===== config.mk =====
export PLATFORM = asap7
export DESIGN_NAME = muldiv_sequencer
export DESIGN_NICKNAME = d
export VERILOG_FILES = /design/src/rtl/mips_pkg.sv /design/src/rtl/ALU.sv /design/src/rtl/muldiv_sequencer.sv
export SDC_FILE = /design/constraint.sdc
export NUM_CORES = 1
export LEC_CHECK = 0
export ABC_AREA = 0
export BUFFER_PORTS_ARGS = -buffer_cell BUFx2_ASAP7_75t_R
export CAP_MARGIN = 20
export CORE_MARGIN = 1
export CORE_UTILIZATION = 57
export CORNER = BC
export CTS_CLUSTER_DIAMETER = 8
export DETAILED_ROUTE_END_ITERATION = 8
export GPL_ROUTABILITY_DRIVEN = 0
export HOLD_SLACK_MARGIN = 8.0
export PLACE_DENSITY = 0.78
export SYNTH_ARGS = -nofsm -noshare
export SYNTH_HDL_FRONTEND = slang
export SYNTH_SLANG_ARGS = --single-unit

===== constraint.sdc =====
# times in ps, capacitances in fF
create_clock -name clk -period 600 [get_ports clk]
set_input_delay 30 -clock clk [delete_from_list [all_inputs] [get_ports clk]]
set_output_delay 30 -clock clk [all_outputs]
set_load 10 [all_outputs]

===== src/rtl/mips_pkg.sv =====
// Shared MIPS definitions: ALU control codes, HI/LO op encodings and the
// multiply/divide sequencer state type.
package mips_pkg;

    localparam logic [3:0] ALU_AND = 4'b0000;
    localparam logic [3:0] ALU_OR  = 4'b0001;
    localparam logic [3:0] ALU_ADD = 4'b0010;
    localparam logic [3:0] ALU_SUB = 4'b0110;
    localparam logic [3:0] ALU_SLT = 4'b0111;
    localparam logic [3:0] ALU_NOR = 4'b1100;

    // Bit 1 selects divide, bit 0 selects signed.
    localparam logic [1:0] OP_MULTU = 2'b00;
    localparam logic [1:0] OP_MULT  = 2'b01;
    localparam logic [1:0] OP_DIVU  = 2'b10;
    localparam logic [1:0] OP_DIV   = 2'b11;

    typedef enum logic [2:0] {
        S_IDLE   = 3'd0,
        S_NEG_A  = 3'd1,
        S_NEG_B  = 3'd2,
        S_ITER   = 3'd3,
        S_NEG_LO = 3'd4,
        S_NEG_HI = 3'd5,
        S_DONE   = 3'd6
    } seq_state_t;

endpackage


===== src/rtl/ALU.sv =====
// The core's combinational 32-bit ALU; the sequencer only issues add and sub.
module ALU
    import mips_pkg::*;
(
    input  logic [3:0]  ALU_Control_sig,
    input  logic [31:0] data_1,
    input  logic [31:0] data_2,
    output logic [31:0] ALU_result,
    output logic        zero_sig
);

    // Operation select; unknown codes produce zero.
    always_comb begin
        ALU_result = 32'd0;
        case (ALU_Control_sig)
            ALU_AND: ALU_result = data_1 & data_2;
            ALU_OR:  ALU_result = data_1 | data_2;
            ALU_ADD: ALU_result = data_1 + data_2;
            ALU_SUB: ALU_result = data_1 - data_2;
            ALU_SLT: ALU_result = {31'd0, $signed(data_1) < $signed(data_2)};
            ALU_NOR: ALU_result = ~(data_1 | data_2);
            default: ALU_result = 32'd0;
        endcase
    end

    assign zero_sig = (ALU_result == 32'd0);

endmodule


===== src/rtl/muldiv_sequencer.sv =====
// Multi-cycle MULT/MULTU/DIV/DIVU unit. All arithmetic goes through the one
// shared ALU: 32 shift-add / restoring-divide steps plus sign fix-up steps
// for signed ops, so latency is fixed per op class.
// Handshake: start_sig is taken only while idle (busy_sig low); done_sig
// pulses for one cycle with hi_out/lo_out valid, and they hold afterwards.
module muldiv_sequencer
    import mips_pkg::*;
#(
    parameter int WIDTH = 32
) (
    input  logic             clk,
    input  logic             reset,
    input  logic             start_sig,
    input  logic [1:0]       op_sig,
    input  logic [WIDTH-1:0] operand_a,
    input  logic [WIDTH-1:0] operand_b,
    output logic             busy_sig,
    output logic             done_sig,
    output logic [WIDTH-1:0] hi_out,
    output logic [WIDTH-1:0] lo_out
);

    seq_state_t r_state;
    logic [1:0]  r_op;
    logic [31:0] r_a;          // multiplicand M / dividend, magnitude after NEG_A
    logic [31:0] r_b;          // multiplier / divisor D, magnitude after NEG_B
    logic        r_sign_a;
    logic        r_sign_b;
    logic [31:0] r_hi;
    logic [31:0] r_lo;
    logic [5:0]  r_cnt;
    logic        r_lo_was_zero;

    logic [3:0]  w_alu_ctl;
    logic [31:0] w_alu_d1;
    logic [31:0] w_alu_d2;
    logic [31:0] w_alu_res;
    logic        w_alu_zero;
    logic        w_is_mult;
    logic        w_neg_res;
    logic [31:0] w_shift;
    logic        w_carry;
    logic        w_ge;
    logic [31:0] w_hi_iter;
    logic [31:0] w_lo_iter;
    logic [31:0] w_b_abs;
    logic [31:0] w_hi_fix;

    assign w_is_mult = ~r_op[1];
    assign w_neg_res = r_sign_a ^ r_sign_b;
    assign w_shift   = {r_hi[30:0], r_lo[31]};
    assign w_carry   = (w_alu_res < r_hi);
    assign w_b_abs   = r_sign_b ? w_alu_res : r_b;
    assign w_hi_fix  = (w_is_mult ? w_neg_res : r_sign_a) ? w_alu_res : r_hi;

    ALU u_alu (
        .ALU_Control_sig (w_alu_ctl),
        .data_1          (w_alu_d1),
        .data_2          (w_alu_d2),
        .ALU_result      (w_alu_res),
        .zero_sig        (w_alu_zero)
    );

    // ALU operands per state; the ALU is driven even when a result is discarded.
    always_comb begin
        w_alu_ctl = ALU_ADD;
        w_alu_d1  = 32'd0;
        w_alu_d2  = 32'd0;
        case (r_state)
            S_NEG_A: begin
                w_alu_ctl = ALU_SUB;
                w_alu_d2  = r_a;
            end
            S_NEG_B: begin
                w_alu_ctl = ALU_SUB;
                w_alu_d2  = r_b;
            end
            S_ITER: begin
                if (w_is_mult) begin
                    w_alu_ctl = ALU_ADD;
                    w_alu_d1  = r_hi;
                    w_alu_d2  = r_lo[0] ? r_a : 32'd0;
                end else begin
                    w_alu_ctl = ALU_SUB;
                    w_alu_d1  = w_shift;
                    w_alu_d2  = r_b;
                end
            end
            S_NEG_LO: begin
                w_alu_ctl = ALU_SUB;
                w_alu_d2  = r_lo;
            end
            S_NEG_HI: begin
                if (w_is_mult) begin
                    // Two's complement of the upper word: ~hi plus the borrow out of lo.
                    w_alu_ctl = ALU_ADD;
                    w_alu_d1  = ~r_hi;
                    w_alu_d2  = {31'd0, r_lo_was_zero};
                end else begin
                    w_alu_ctl = ALU_SUB;
                    w_alu_d2  = r_hi;
                end
            end
            default: begin
                w_alu_ctl = ALU_ADD;
            end
        endcase
    end

    // One iteration step: shift-add for multiply, restoring step for divide.
    always_comb begin
        w_ge      = 1'b0;
        w_hi_iter = 32'd0;
        w_lo_iter = 32'd0;
        if (w_is_mult) begin
            w_hi_iter = {w_carry, w_alu_res[31:1]};
            w_lo_iter = {w_alu_res[0], r_lo[31:1]};
        end else begin
            // hi[31] set means the shifted remainder is >= 2^32 > D.
            w_ge      = r_hi[31] | (w_shift >= r_b);
            w_hi_iter = w_ge ? w_alu_res : w_shift;
            w_lo_iter = {r_lo[30:0], w_ge};
        end
    end

    // Sequencer FSM with registered outputs.
    always_ff @(posedge clk) begin
        if (reset) begin
            r_state       <= S_IDLE;
            r_op          <= OP_MULTU;
            r_a           <= 32'd0;
            r_b           <= 32'd0;
            r_sign_a      <= 1'b0;
            r_sign_b      <= 1'b0;
            r_hi          <= 32'd0;
            r_lo          <= 32'd0;
            r_cnt         <= 6'd0;
            r_lo_was_zero <= 1'b0;
            busy_sig      <= 1'b0;
            done_sig      <= 1'b0;
            hi_out        <= '0;
            lo_out        <= '0;
        end else begin
            done_sig <= 1'b0;
            case (r_state)
                S_IDLE: begin
                    if (start_sig) begin
                        r_op     <= op_sig;
                        r_a      <= operand_a;
                        r_b      <= operand_b;
                        r_sign_a <= operand_a[31];
                        r_sign_b <= operand_b[31];
                        r_hi     <= 32'd0;
                        r_lo     <= op_sig[1] ? operand_a : operand_b;
                        r_cnt    <= 6'd0;
                        busy_sig <= 1'b1;
                        if (op_sig[1] && (operand_b == 32'd0)) begin
                            hi_out   <= operand_a;
                            lo_out   <= 32'hFFFF_FFFF;
                            done_sig <= 1'b1;
                            r_state  <= S_DONE;
                        end else if (op_sig[0]) begin
                            r_state <= S_NEG_A;
                        end else begin
                            r_state <= S_ITER;
                        end
                    end
                end
                S_NEG_A: begin
                    if (r_sign_a) r_a <= w_alu_res;
                    r_state <= S_NEG_B;
                end
                S_NEG_B: begin
                    r_b     <= w_b_abs;
                    r_hi    <= 32'd0;
                    r_lo    <= w_is_mult ? w_b_abs : r_a;
                    r_state <= S_ITER;
                end
                S_ITER: begin
                    r_hi <= w_hi_iter;
                    r_lo <= w_lo_iter;
                    if (r_cnt == 6'd31) begin
                        r_cnt <= 6'd0;
                        if (r_op[0]) begin
                            r_state <= S_NEG_LO;
                        end else begin
                            hi_out   <= w_hi_iter;
                            lo_out   <= w_lo_iter;
                            done_sig <= 1'b1;
                            r_state  <= S_DONE;
                        end
                    end else begin
                        r_cnt <= r_cnt + 6'd1;
                    end
                end
                S_NEG_LO: begin
                    if (w_neg_res) r_lo <= w_alu_res;
                    // 0 - lo is zero exactly when lo was zero.
                    r_lo_was_zero <= w_alu_zero;
                    r_state       <= S_NEG_HI;
                end
                S_NEG_HI: begin
                    r_hi     <= w_hi_fix;
                    hi_out   <= w_hi_fix;
                    lo_out   <= r_lo;
                    done_sig <= 1'b1;
                    r_state  <= S_DONE;
                end
                S_DONE: begin
                    busy_sig <= 1'b0;
                    r_state  <= S_IDLE;
                end
                default: begin
                    busy_sig <= 1'b0;
                    r_state  <= S_IDLE;
                end
            endcase
        end
    end

endmodule


===== asap7_excerpts/config.mk =====
# From asap7/config.mk (excerpt)
# A value set with ?= is a default, which the design's own settings replace.
export DONT_USE_CELLS          = *x1p*_ASAP7* *xp*_ASAP7*
export DONT_USE_CELLS          += SDF* ICG*
export PLACE_DENSITY ?= 0.60
export MIN_ROUTING_LAYER       ?= M2
export MIN_CLK_ROUTING_LAYER   ?= M4
export MAX_ROUTING_LAYER       ?= M7

===== asap7_excerpts/tech.lef =====
# From asap7/lef/asap7_tech_1x_201209.lef (excerpt)
LAYER M2
  TYPE ROUTING ;
  DIRECTION HORIZONTAL ;
  WIDTH 0.018 ;
  PITCH 0.045 0.036 ;
END M2
LAYER M3
  TYPE ROUTING ;
  DIRECTION VERTICAL ;
  PITCH 0.036 ;
  WIDTH 0.018 ;
END M3
LAYER M4
  TYPE ROUTING ;
  DIRECTION HORIZONTAL ;
  PITCH 0.048 ;
  WIDTH 0.024 ;
END M4
LAYER M5
  TYPE ROUTING ;
  DIRECTION VERTICAL ;
  PITCH 0.048 ;
  WIDTH 0.024 ;
END M5
LAYER M6
  TYPE ROUTING ;
  DIRECTION HORIZONTAL ;
  PITCH 0.064 ;
  WIDTH 0.032 ;
END M6
LAYER M7
  TYPE ROUTING ;
  DIRECTION VERTICAL ;
  PITCH 0.064 ;
  WIDTH 0.032 ;
  TYPE ROUTING ;
  DIRECTION VERTICAL ;
END M7
# From asap7/lef/asap7sc7p5t_28_R_1x_220121a.lef (excerpt)
SITE asap7sc7p5t
  CLASS CORE ;
  SIZE 0.054 BY 0.270 ;
END asap7sc7p5t

===== asap7_excerpts/setRC.tcl =====
# From asap7/setRC.tcl (excerpt)
# Resistance in kohm and capacitance in fF, per um of wire. Final timing uses extracted values instead.
set_layer_rc -layer M2 -resistance 4.62311E-02 -capacitance 1.84542E-01
set_layer_rc -layer M3 -resistance 3.63251E-02 -capacitance 1.53955E-01
set_layer_rc -layer M4 -resistance 2.03083E-02 -capacitance 1.89434E-01
set_layer_rc -layer M5 -resistance 1.93005E-02 -capacitance 1.71593E-01
set_layer_rc -layer M6 -resistance 1.18619E-02 -capacitance 1.76146E-01
set_layer_rc -layer M7 -resistance 1.25311E-02 -capacitance 1.47030E-01
set_wire_rc -signal -resistance 3.23151E-02 -capacitance 1.73323E-01
set_wire_rc -clock -resistance 5.13971E-02 -capacitance 1.44549E-01

===== asap7_excerpts/cells.lib =====
/* Excerpt of the cell library that the flow read, with its values unchanged. Cells: for some kinds
   of gate, the type with the most instances after synthesis of the first run. It also covers part
   of the worst setup path after synthesis of the first run. Delay tables are given for some arcs of
   that path, cut to the rows and columns near its slews and loads. Of an arc's conditions, only
   those that set its delay on the path are kept. All files have the units and conditions of the
   first. Everything else is left out. */
/* asap7/lib/NLDM/asap7sc7p5t_AO_RVT_FF_nldm_211120.lib.gz */
library (asap7sc7p5t_AO_RVT_FF_nldm_211120) {
  delay_model : table_lookup;
  capacitive_load_unit (1,ff);
  leakage_power_unit : "1pW";
  time_unit : "1ps";
  voltage_unit : "1V";
  input_threshold_pct_fall : 50;
  input_threshold_pct_rise : 50;
  nom_temperature : 0;
  nom_voltage : 0.77;
  output_threshold_pct_fall : 50;
  output_threshold_pct_rise : 50;
  slew_lower_threshold_pct_fall : 10;
  slew_lower_threshold_pct_rise : 10;
  slew_upper_threshold_pct_fall : 90;
  slew_upper_threshold_pct_rise : 90;
  operating_conditions (PVT_0P77V_0C) {
    process : 1;
    temperature : 0;
    voltage : 0.77;
  }
  lu_table_template (delay_template_7x7_x1) {
    variable_1 : input_net_transition;
    variable_2 : total_output_net_capacitance;
  }
  cell (AO21x1_ASAP7_75t_R) {
    area : 0.08748;
    leakage_power () {
      value : 82.0151;
    }
    pin (Y) {
      direction : output;
      function : "(A1 * A2) + (B)";
      timing () {
        related_pin : "A1";
        timing_sense : positive_unate;
        timing_type : combinational;
        cell_fall (delay_template_7x7_x1) {
          index_1 ("10, 20");
          index_2 ("0.72, 1.44, 2.88, 5.76");
          values ( \
            "15.7496, 17.9323, 21.7202, 28.649", \
            "18.6259, 20.8265, 24.6215, 31.5558" \
          );
        }
      }
    }
    pin (A1) {
      direction : input;
      capacitance : 0.620008;
    }
    pin (A2) {
      direction : input;
      capacitance : 0.634173;
    }
    pin (B) {
      direction : input;
      capacitance : 0.634463;
    }
  }
}
/* asap7/lib/NLDM/asap7sc7p5t_INVBUF_RVT_FF_nldm_220122.lib.gz */
library (asap7sc7p5t_INVBUF_RVT_FF_nldm_211120) {
  lu_table_template (delay_template_7x7_x1) {
    variable_1 : input_net_transition;
    variable_2 : total_output_net_capacitance;
  }
  cell (BUFx2_ASAP7_75t_R) {
    area : 0.0729;
    leakage_power () {
      value : 86.9786;
    }
    pin (Y) {
      direction : output;
      function : "A";
    }
    pin (A) {
      direction : input;
      capacitance : 0.577042;
    }
  }
  cell (BUFx3_ASAP7_75t_R) {
    area : 0.08748;
    pin (Y) {
      direction : output;
      function : "A";
      timing () {
        related_pin : "A";
        timing_sense : positive_unate;
        timing_type : combinational;
        cell_fall (delay_template_7x7_x1) {
          index_1 ("10, 20, 40, 80");
          index_2 ("2.88, 5.76, 11.52");
          values ( \
            "15.4008, 18.1104, 22.91", \
            "18.4813, 21.196, 26.0084", \
            "23.1935, 26.0286, 30.9357", \
            "29.7985, 32.795, 37.8172" \
          );
        }
      }
    }
    pin (A) {
      direction : input;
      capacitance : 0.693513;
    }
  }
}
/* asap7/lib/NLDM/asap7sc7p5t_OA_RVT_FF_nldm_211120.lib.gz */
library (asap7sc7p5t_OA_RVT_FF_nldm_211120) {
  lu_table_template (delay_template_7x7_x1) {
    variable_1 : input_net_transition;
    variable_2 : total_output_net_capacitance;
  }
  cell (OA211x2_ASAP7_75t_R) {
    area : 0.11664;
    leakage_power () {
      value : 109.87;
    }
    pin (Y) {
      direction : output;
      function : "(A1 * B * C) + (A2 * B * C)";
    }
    pin (A1) {
      direction : input;
      capacitance : 0.541166;
    }
    pin (A2) {
      direction : input;
      capacitance : 0.570419;
    }
    pin (B) {
      direction : input;
      capacitance : 0.437017;
    }
    pin (C) {
      direction : input;
      capacitance : 0.447261;
    }
  }
  cell (OA221x2_ASAP7_75t_R) {
    area : 0.23328;
    pin (Y) {
      direction : output;
      function : "(A1 * B1 * C) + (A1 * B2 * C) + (A2 * B1 * C) + (A2 * B2 * C)";
      timing () {
        related_pin : "A1";
        timing_sense : positive_unate;
        timing_type : combinational;
        when : "(!A2 * B1 * B2 * C)";
        cell_fall (delay_template_7x7_x1) {
          index_1 ("5, 10, 20");
          index_2 ("1.44, 2.88, 5.76");
          values ( \
            "26.4125, 29.2286, 33.7396", \
            "27.4398, 30.2446, 34.7595", \
            "29.664, 32.4743, 36.9942" \
          );
        }
      }
    }
    pin (A1) {
      direction : input;
      capacitance : 0.961795;
    }
    pin (A2) {
      direction : input;
      capacitance : 1.02501;
    }
    pin (B1) {
      direction : input;
      capacitance : 0.942725;
    }
    pin (B2) {
      direction : input;
      capacitance : 1.00898;
    }
    pin (C) {
      direction : input;
      capacitance : 0.985599;
    }
  }
}
/* asap7/lib/NLDM/asap7sc7p5t_SIMPLE_RVT_FF_nldm_211120.lib.gz */
library (asap7sc7p5t_SIMPLE_RVT_FF_nldm_250407) {
  lu_table_template (delay_template_7x7) {
    variable_1 : input_net_transition;
    variable_2 : total_output_net_capacitance;
  }
  cell (AND2x2_ASAP7_75t_R) {
    area : 0.08748;
    pin (Y) {
      direction : output;
      function : "(A * B)";
      timing () {
        related_pin : "A";
        timing_sense : positive_unate;
        timing_type : combinational;
        cell_fall (delay_template_7x7) {
          index_1 ("20, 40");
          index_2 ("1.44, 2.88");
          values ( \
            "19.8157, 22.0731", \
            "25.0816, 27.4386" \
          );
        }
      }
    }
    pin (A) {
      direction : input;
      capacitance : 0.565527;
    }
    pin (B) {
      direction : input;
      capacitance : 0.577011;
    }
  }
  cell (OR4x1_ASAP7_75t_R) {
    area : 0.10206;
    pin (Y) {
      direction : output;
      function : "(A) + (B) + (C) + (D)";
      timing () {
        related_pin : "D";
        timing_sense : positive_unate;
        timing_type : combinational;
        cell_rise (delay_template_7x7) {
          index_1 ("10, 20, 40");
          index_2 ("0.72, 1.44");
          values ( \
            "12.7624, 14.9229", \
            "15.2743, 17.4383", \
            "18.5826, 20.7559" \
          );
        }
      }
    }
    pin (A) {
      direction : input;
      capacitance : 0.65693;
    }
    pin (B) {
      direction : input;
      capacitance : 0.613645;
    }
    pin (C) {
      direction : input;
      capacitance : 0.612334;
    }
    pin (D) {
      direction : input;
      capacitance : 0.630443;
    }
  }
}

# The excerpt's cells in the synthesized netlist of the first run
# synth_cells_by_type
cell	n	area_um2
AO21x1	276	24.144
OA211x2	239	27.877
BUFx2	221	16.111
AND2x2	152	13.297
OR4x1	51	5.205
BUFx3	15	1.312
OA221x2	1	0.233
types not in the excerpt (38)	1727	220.537
all cells	2682	308.717

# Worst setup path after synthesis of the first run, arc by arc
# OpenSTA, ideal clock, no wires.
# synth_launch
path_kind	flip-flop to flip-flop
launch_clk_at_ps	0.0
# synth_arcs
cell	arc	edges	input_slew_ps	load_cap_fF	arc_delay_ps
DFFHQNx1	CLK -> QN	rise -> fall	0.0	1.99	36.5
BUFx3	A -> Y	fall -> fall	20.2	6.69	22.0
BUFx2	A -> Y	fall -> fall	14.5	5.71	22.4
AO21x1	A1 -> Y	fall -> fall	17.2	1.55	20.3
AO221x1	B1 -> Y	fall -> fall	11.2	3.32	28.4
BUFx2	A -> Y	fall -> fall	21.2	6.03	24.8
BUFx2	A -> Y	fall -> fall	18.1	6.90	25.0
AND2x2	A -> Y	fall -> fall	20.2	0.92	19.0
XNOR2x2	B -> Y	fall -> rise	6.3	3.34	23.6
FAx1	B -> CON	rise -> fall	14.6	3.20	25.2
AND2x2	A -> Y	fall -> fall	39.9	0.63	23.7
OR4x1	D -> Y	fall -> fall	6.5	1.81	29.8
(+2 left out)	--	--	--	--	--
OA21x2	A1 -> Y	fall -> fall	12.0	2.65	20.6
OA221x2	A1 -> Y	fall -> fall	11.1	4.26	32.7
OAI21x1	A1 -> Y	fall -> rise	17.0	2.27	15.3
AO21x1	A1 -> Y	rise -> rise	20.7	3.87	23.8
OR4x1	D -> Y	rise -> rise	25.9	0.52	15.6
AND5x1	B -> Y	rise -> rise	6.5	6.27	42.2
XNOR2x2	B -> Y	rise -> rise	43.9	0.66	27.3
AND4x1	A -> Y	rise -> rise	7.5	1.65	23.2
AND5x2	A -> Y	rise -> rise	15.9	0.93	24.1
AOI221x1	B2 -> Y	rise -> fall	10.8	0.52	10.3
AO221x1	A1 -> Y	fall -> fall	16.8	1.27	24.5
OA21x2	A2 -> Y	fall -> fall	11.5	0.62	17.4
# synth_capture
arrival_ps	619.8
required_ps	593.0
slack_ps	-26.8

==> results of run 1 <==
final cells by class:
class                           instances  area [um^2]  share of cell area (%)
Clock buffer                           16         4.20                    1.26
Clock inverter                          8         1.84                   0.553
Tap cell                              170         4.96                    1.49
Timing Repair Buffer                  377         30.7                    9.23
Inverter                              211         9.39                    2.83
Sequential cell                       208         60.7                    18.3
Multi-Input combinational cell       2020          221                    66.4
power by group:
part / switching [uW] / internal, uW / leakage, uW
Clock: 227 / 209 / 0.00503
Sequential: 96.3 / 648 / 0.0342
Combinational: 1580 / 1330 / 0.199
stage by stage:
step | instance area (um^2) | hold slack (ps) | setup WS [ps] | TNS, ps
global route | 332 | 8.00 | 0.157 | 0
global placement | 317 | 36.7 | -1.73 | -2.84
detailed placement | 317 | 37.6 | -5.32 | -10.4
CTS | 331 | 8.06 | 2.47 | 0
floorplan | 309 | 35.8 | 0.183 | 0
finish | 332 | 5.82 | 5.64 | 0
path summary, 6_finish.rpt:
path / slack (ps) / end
worst max-delay path: 6 / r_hi[31]$_SDFFE_PP0P_
worst min-delay path: 6 / r_b[23]$_SDFFE_PP0P_
worst max register to register: 6 / r_hi[31]$_SDFFE_PP0P_
worst min register to register: 38 / r_cnt[5]$_SDFFE_PP0P_
per-layer routing:
metal  vias to the layer above  GRT usage (%)  share of wire (%)
M1                       10100              -                  -
M2                       15300           40.6                 30
M3                        3655           34.5                 45
M4                         370           7.91                 21
M5                          12           3.48                3.5
M6                           0          0.400               0.24
M7                           -              0                  0
state kept, by name, indices dropped and copies added, names as in the netlist, 2 cells and up:
name / flops
r_a: 32
r_op: 2
r_hi: 32
lo_out: 32
r_b: 32
r_state: 3
hi_out: 32
r_cnt: 6
r_lo: 32
cell usage after synthesis, drive strengths merged:
library cell	instances	share of area (%)
OR2	66	1.9
AOI221	9	0.60
OA33	14	0.66
OAI22	16	0.76
NOR2	144	4.1
AOI211	13	0.74
AOI22	14	0.66
AO221	94	4.4
MAJ	41	1.7
OR5	9	0.34
NOR3	4	0.21
AND2	152	4.3
OA211	239	9.0
AO211	7	0.53
XNOR2	91	4.7
OA22	19	0.90
AND5	17	0.70
XOR2	23	1.2
AO32	34	1.3
AO31	13	0.98
AOI21	29	1.1
NAND2	174	4.9
OR4	51	1.7
OAI21	24	0.91
OA221	1	0.076
AND4	37	1.2
AO21	276	7.8
AO22	26	1.1
FA	2	0.13
INV	211	3.0
OA31	9	0.64
DFFHQN	208	20
NAND3	9	0.47
OA21	183	6.0
BUF	243	6.0
OA222	13	0.74
OR3	81	2.3
AND3	86	2.4
cell families after synthesis:
family,after synthesis,synth area share [%]
AND/OR/NAND/NOR,830,24.5
XOR/XNOR,114,5.93
buffers and inverters,454,9.00
flip-flops,208,19.6
AO/OA/AOI/OAI,1033,39.0
adder cells (fa/ha/maj),43,1.87
critical path, delay by kind of cell, from the launching register on:
kind	cells	cell delay (ps)
AO/OA/AOI/OAI	9	189
XOR/XNOR	4	104
buffers and inverters	4	78
flip-flops	1	55
AND/OR/NAND/NOR	6	147
repair_timing:
| action | in CTS | in global routing |
|---|---|---|
| cloned | 0 | 0 |
| hold buffers | 105 | 2 |
| gates resized for setup | 0 | 10 |
| pin swaps | 1 | 1 |
| hold endpoints to repair | 76 | 2 |
| setup buffers | 2 | 11 |
| endpoints found under the setup margin | 2 | 3 |
==> metrics.txt, run 1 <==
mapped cell area=309 um^2; crit path from=r_op[1]$_SDFFE_PP0P_; Tmin final=594 ps; Avg Inst Size Synth=between 0.1 and 0.15 um^2; M2 Wirelength=3.02 mm; Clock Tree Buf Depth=3; slowest cell delay on critical path=~55 ps; Filler Cells Inserted=2652; Tot Pwr=4080 uW; HP Start=operand_b[23]; most common cell after layout, fill and taps aside=AO21x1; Post-DRT Antenna Nets=0; critical path capture point type=flip-flop; vias in the first global route=25000; CTS H-tree lvls=1; Antenna Cells=0; first-pass GRT wire length=14.5 mm; crit path max fanout=18; Post-Synthesis Cells=2682; residual DRC count=0; Crit Reg-Reg Startpoint=r_op[1]$_SDFFE_PP0P_; GR Overflow Total=0; CORE AREA=533 um^2; I/O Pins=135; CP Cell Sequence=BUFx3 -> AO211x2 -> BUFx6f -> OA22x2 -> AND2x2 -> AND4x1 -> BUFx6f -> AND3x1 -> BUFx6f -> AO31x2 -> XNOR2x2 -> XOR2x2 -> AND2x2 -> AO21x1 -> AO221x1 -> AOI21x1 -> XNOR2x2 -> XNOR2x2 -> AND4x1 -> AND5x2 -> AOI221x1 -> AO221x1 -> OA21x2; Final Util=62.4%; worst slew pin tran=244 ps; Clock Latency Late Sink=68 ps; element type at the critical path start=flip-flop; Core Rows=85; r2r worst-path depth=23; hold path depth=4; Synth Net Count=~2800; YS warnings=1; largest net degree at the start of global routing=81; Fin. Hold Viols=0; Final setup viols=0; VDD IR max=4.14 mV; final non-filler cell total=3010; DR pass1 iterations=5; die footprint=about 640 um^2; Tot GR Track Use=17.8%; Detailed Route WL=between 9 and 10 mm; unrepaired setup endpoints after global routing=yes; Seq/Total Area, Yosys=19.6%; Initial Utilization=57.9%; worst min-delay path class=in2reg; cts bufs inserted=14; clk root buf=BUFx8; TritonCTS clock tree=built; number of synthesized register bits=208; die span in x=25.3 um; Setup Crit Path Kind=reg2reg; CTS clk-pin slew, worst paths=21 ps; PD cells=about 12000 nW/um^2; M3 routed WL=4.51 mm; Max stage delay cell, worst path=DFFHQNx3; Nets=2903; clock sinks=208; share of cells above drive strength 1=a little under half; max_slew headroom=23.8%; Yosys cell types=45; WL per Instance=3.31 um; fmax=between 1500 and 2000 MHz; detailed-route via count=29400; placed cell count=2866; Pleak=0.238 uW; Layout area overhead=7.65%; Die Span Y=around 25 um; M4 wire length=2.05 mm; Max Clock Skew=8.12 ps; max cap viols=0; DRT iter0 DRCs=987; Via density=roughly 9.8; Tcrit/Tclk final=99.1%; DP HPWL=7.23 mm; status=finished, final reports clean; port bufs=134; Data required, critical path=662 ps; arrival time at the worst endpoint=~660 ps; Slew Viols, Final=0; most frequent cells in the layout=AO21x1, BUFx2, OA211x2
Power figures use the tool's default switching activity.
==> inputs of run 2 (changes only) <==
- ABC_AREA: 0 -> 1
- CTS_CLUSTER_SIZE: unset -> 8
==> run 2 against run 1 <==
The run now ends with max-slew violations unresolved. Utilization decreased by 0.54 points. Clock skew increased by 3.2 ps. Highest routed layer unchanged. Count of clock-buffer cells in the layout increased by 25.
==> metrics.txt, run 2 <==
Via density=8.68 (-11%); most common cell in the netlist=INVx1; Clock Latency Late Sink=76 ps (+8 ps); Clock Tree Buf Depth=3 (unchanged); FF-to-FF setup slack=2 ps (-3 ps); YS warnings=1 (unchanged); Post-Synthesis Cells=3255 (+21%); Yosys cell types=46 (+2.2%); failing checks=max-slew violations; max cap viols=0 (unchanged); worst min-delay path class=in2reg; cts bufs inserted=29 (+15); Core Rows=92 (+8.2%); status=complete, but fails checks; Setup Crit Path Kind=reg2reg; worst slew pin tran=370 ps (+126 ps); Detailed Route WL=10.8 mm (+8.9%); unrepaired setup endpoints after global routing=yes; dominant cell type by area after synthesis=DFFHQNx1; Fin. Hold Viols=0 (unchanged); CTS clk-pin slew, worst paths=9 ps (-12 ps); Max stage delay cell, worst path=DFFHQNx3; Nets=3496 (+20%); arrival time at the worst endpoint=651 ps (-6 ps); Tcrit/Tclk final=99.6% (+0.54 points); port bufs=134 (unchanged); predominant post-synthesis flop cell=DFFHQNx1; CTS H-tree lvls=1 (unchanged); Hold Slack=7.73 ps (+1.92 ps); crit path max fanout=67 (+49); DR pass1 iterations=5 (unchanged); residual DRC count=0 (unchanged); fmax=1670 MHz (-0.54%); M2 Wirelength=3.32 mm (+9.7%); largest net degree at the start of global routing=86 (+6.2%); clock sinks=208 (unchanged); critical path capture point type=flip-flop; share of cells above drive strength 1=26.7% (-19 points); Layout area overhead=7.74% (about the same); Tmin final=598 ps (+3.22 ps); max_slew headroom=-15.5% (-39 points); clk root buf=BUFx8; WL per Instance=2.99 um (-9.4%); I/O Pins=135 (unchanged); Final setup viols=0 (unchanged); Seq/Total Area, Yosys=17.1% (-2.6 points); DP HPWL=8.06 mm (+11%); Crit path top cell by count=NAND2x1; TritonCTS clock tree=built; most frequent cells in the layout=INVx1, NAND2x1, NOR2x1; Synth Net Count=3326 (+21%); vias in the first global route=27800 (+11%); Initial Utilization=57.4% (-0.55 points); Synth area leaders=DFFHQNx1, NOR2x1, NAND2x1; Tot GR Track Use=17.1% (-0.66 points); Avg Inst Size Synth=0.109 um^2 (-5.3%); M3 routed WL=5.00 mm (+11%); Synth top area share=17.1% (-2.6 points); Max Clock Skew=11.4 ps (+3.24 ps); Antenna Cells=0 (unchanged); Die Span Y=26.9 um (+6.6%); most frequent cells after synthesis=INVx1, NOR2x1, NAND2x1; slowest cell delay on critical path=58 ps (+3 ps); share of synthesized flip-flops with an asynchronous set or reset=0% (unchanged); GR Overflow Total=0 (unchanged); die span in x=26.9 um (+6.6%); first-pass GRT wire length=15.7 mm (+8.7%); DRT iter0 DRCs=707 (-28%); die footprint=726 um^2 (+14%); Data required, critical path=653 ps (-9 ps); Post-DRT Antenna Nets=0 (unchanged); element type at the critical path start=flip-flop; M4 wire length=2.03 mm (-1.3%); detailed-route via count=31400 (+6.7%); mapped cell area=355 um^2 (+15%); CORE AREA=618 um^2 (+16%); Slew Viols, Final=41 (+41); number of synthesized register bits=208 (unchanged); most common cell after layout, fill and taps aside=INVx1
[run 2: kinds of logic (layout without fill, tap and decap cells)]
group	count (synthesis)	count (layout)	share of synthesized area, %
buffers and inverters	681	860	10.7
adders and majority gates	14	14	0.559
and+or+nand+nor	1127	1128	31.7
AOI/OAI and AO/OA	1180	1180	37.9
xor gates and xnor gates	45	45	2.04
DFF	208	208	17.1
[run 2: final timing paths]
check / cells past startpoint / to / startpoint
setup / recovery: 29 / r_hi[31]$_SDFFE_PP0P_ / r_op[1]$_SDFFE_PP0P_
hold / removal: 2 / lo_out[16]$_SDFFE_PP0P_ / reset
setup reg to reg: 29 / r_hi[31]$_SDFFE_PP0P_ / r_op[1]$_SDFFE_PP0P_
hold reg to reg: 2 / r_cnt[5]$_SDFFE_PP0P_ / r_cnt[5]$_SDFFE_PP0P_
[run 2: worst max-delay path, delay by kind of cell, from the launching register on]
family / cells / cell delay (ps)
buffers and inverters: 4 / 65
AOI/OAI and AO/OA: 8 / 118
DFF: 1 / 58
and+or+nand+nor: 17 / 280
[run 2: per-stage QoR]
stage / TNS, ps / setup WS [ps] / cell area, um^2 / util, % / instances
3_5_place_dp: -0.857 / -0.857 / 359 / 58.0 / 3420
5_1_grt: -4.04 / -4.04 / 382 / 61.8 / 3619
2_1_floorplan: 0 / 15.3 / 355 / - / 3255
6_report: 0 / 2.42 / 382 / 61.8 / 3619
4_1_cts: 0 / 0.332 / 377 / 61.0 / 3577
3_3_place_gp: 0 / 6.28 / 359 / 58.0 / 3420
[run 2: area by class of cell]
type	instances	area, um^2
Multi-Input combinational cell	2367	258
Fill cell	2942	236
Sequential cell	208	60.7
Timing Repair Buffer	346	27.8
Inverter	473	21.1
Clock buffer	41	9.74
Tap cell	184	5.37
[run 2: repair_timing]
| item | in CTS | in global routing |
|---|---|---|
| pin swaps | 0 | 15 |
| resized for setup | 3 | 30 |
| endpoints found under the setup margin | 2 | 26 |
| cloned | 0 | 1 |
| setup buffers | 2 | 41 |
| hold buffers | 114 | 0 |
| endpoints found under the hold margin | 103 | 0 |
[run 2: per-layer routing]
layer,GRT usage [%],part of all wire [%]
M6,0,0.21
M3,33.4,46
M7,0,0
M4,7.17,19
M2,38.4,31
M5,4.60,4.3
Power of run 2 is not shown: default switching activity piles up to over one toggle a cycle in this logic, so the estimate is an artifact.
==> inputs of run 3 (changes only) <==
- CORE_MARGIN: 1 -> 1.5
- CORE_UTILIZATION: 57 -> 40
- PLACE_DENSITY: 0.78 -> unset
==> run 3 against run 2 <==
The flow now finishes without violations. Critical path depth is 4 lower. Critical endpoint unchanged. Register-to-register slack better by 7 ps. Clock skew is 1.6 ps lower. Final cell count is 2.7% higher. First-iteration DRC count is 3.1% higher. Sequential share of layout area is 0.16 points lower. Fmax is 1.2% higher. Global-route usage is 4.6 points lower. Hold slack better by 4.0 ps. Die area is 48% higher. Routed wire length is 6.7% higher. Via count is 1.9% lower.
==> metrics.txt, run 3 (synthesis gave the netlist of run 2 again) <==
CTS H-tree lvls=1 (unchanged); critical path capture point type=flip-flop; Buf/Inv on CP=4 (unchanged); clk root buf=BUFx8; FF-to-FF setup slack=10 ps (+7 ps); DRT iter0 DRCs=729 (+3.1%); Initial Utilization=40.5% (-17 points); I/O Pins=135 (unchanged); residual DRC count=0 (unchanged); clock sinks=208 (unchanged); most common cell after layout, fill and taps aside=INVx1; Clock Latency Late Sink=77 ps (about the same); CTS clk-pin slew, worst paths=9 ps (about the same); final non-filler cell total=3717 (+2.7%); Max Clock Skew=9.72 ps (-1.63 ps); worst slew pin tran=228 ps (-142 ps); Setup Crit Path Kind=reg2reg; max_slew headroom=28.7% (+44 points); Antenna Cells=0 (unchanged); Nets=3502 (+0.17%); slowest cell delay on critical path=133 ps (+75 ps); Final setup viols=0 (unchanged); Tot GR Track Use=12.5% (-4.6 points); Core Rows=109 (+18%); Data required, critical path=662 ps (+9 ps); Via density=8.29 (-4.5%); Crit path top cell by count=AOI21x1; unrepaired setup endpoints after global routing=no; Die Span Y=32.8 um (+22%); CP top delay family=adder cells; Max stage delay cell, worst path=FAx1; Layout area overhead=8.82%; status=finished, final reports clean; Slew Viols, Final=0 (-100%); WL per Instance=3.11 um (+3.9%); GR Overflow Total=0 (unchanged); die footprint=1070 um^2 (+48%); cts bufs inserted=30 (+3.4%); Fin. Hold Viols=0 (unchanged); setup TNS=0 ps (unchanged); most frequent cells in the layout=INVx1, NOR2x1, NAND2x1; fmax=1690 MHz (+1.2%); Post-DRT Antenna Nets=0 (unchanged); largest net degree at the start of global routing=72 (-16%); Tcrit/Tclk final=98.4% (-1.2 points); vias in the first global route=26300 (-5.2%); worst min-delay path class=in2reg; first-pass GRT wire length=16.6 mm (+5.3%); DR pass1 iterations=4 (-1); DP HPWL=8.70 mm (+7.9%); Clock Tree Buf Depth=3 (unchanged); port bufs=134 (unchanged); max cap viols=0 (unchanged); TritonCTS clock tree=built; arrival time at the worst endpoint=653 ps (+2 ps); placed cell count=3529 (+3.2%); Tmin final=590 ps (-7.13 ps); detailed-route via count=30800 (-1.9%); share of cells above drive strength 1=26.6% (-0.070 points); element type at the critical path start=flip-flop; crit path max fanout=9 (-87%); CORE AREA=876 um^2 (+42%); die span in x=32.8 um (+22%); Detailed Route WL=11.6 mm (+6.7%)
-- run 3: cell types whose count changed in the layout (fill, tap and decap cells not counted), sizes merged --
cell / change
BUF: +10
NOR2: -1
-- run 3: final cells by class --
| cell class | count | area (um^2) |
|---|---|---|
| Tap cell | 273 | 7.96 |
| Timing Repair Buffer | 352 | 28.4 |
| Multi-Input combinational cell | 2366 | 257 |
| Clock buffer | 45 | 11.1 |
| Sequential cell | 208 | 60.7 |
| Fill cell | 4575 | 490 |
| Inverter | 473 | 21.1 |
-- run 3: final timing paths --
kind	start	to	cells after the start
max	r_state[2]$_SDFFE_PP0P_	r_hi[31]$_SDFFE_PP0P_	25
min	operand_a[14]	hi_out[14]$_SDFFE_PP0P_	5
min reg2reg	hi_out[26]$_SDFFE_PP0P_	hi_out[26]$_SDFFE_PP0P_	1
max reg2reg	r_state[2]$_SDFFE_PP0P_	r_hi[31]$_SDFFE_PP0P_	25
-- run 3: stage by stage --
stage / setup WS, ps / area, um^2 / utilization [%] / hold WS (ps)
floorplan: 15.3 / 355 / - / 35.6
global placement: 9.82 / 364 / 41.5 / 41.9
detailed placement: 7.51 / 364 / 41.5 / 41.7
CTS: 0.174 / 384 / 43.8 / 8.02
global route: 0.0300 / 386 / 44.1 / 8.29
finish: 9.54 / 386 / 44.1 / 11.7
-- run 3: layer usage --
metal  global-route usage, %  up-vias  part of all wire, %  routed length (um)
M5                      2.20        0                  2.6                 300
M7                         0        -                    0                   0
M1                         -    11300                    -                   -
M2                      30.7    16900                   38                4400
M6                         0        0                    0                   0
M4                      4.04      211                   14                1600
M3                      23.8     2450                   45                5260
-- run 3: worst register-to-register path: stages (launching register included) --
cell      delay, ps
DFFHQNx1         35
BUFx4f           24
INVx6            18
NOR2x2           20
BUFx6f           24
NAND3x1          18
NAND3x1          10
NOR2x1           20
XOR2x2           35
FAx1             28
INVx1            18
FAx1            133
MAJx2            45
MAJx2            21
OAI21x1          11
AOI21x1          10
AOI21x1          11
NAND2x1           9
OAI21x1          13
AOI21x1           9
OAI21x1          12
NAND3x1          11
AOI21x1          11
OAI21x1           9
AOI21x1          14
AOI21x1           9
-- run 3: timing repair --
item,in CTS,in global routing
setup buffers,3,17
gates resized for setup,0,15
hold buffers,123,0
endpoints found under the setup margin,1,19
pin swaps,1,12
hold endpoints to repair,115,0
Power of run 3 is left out for the same reason.
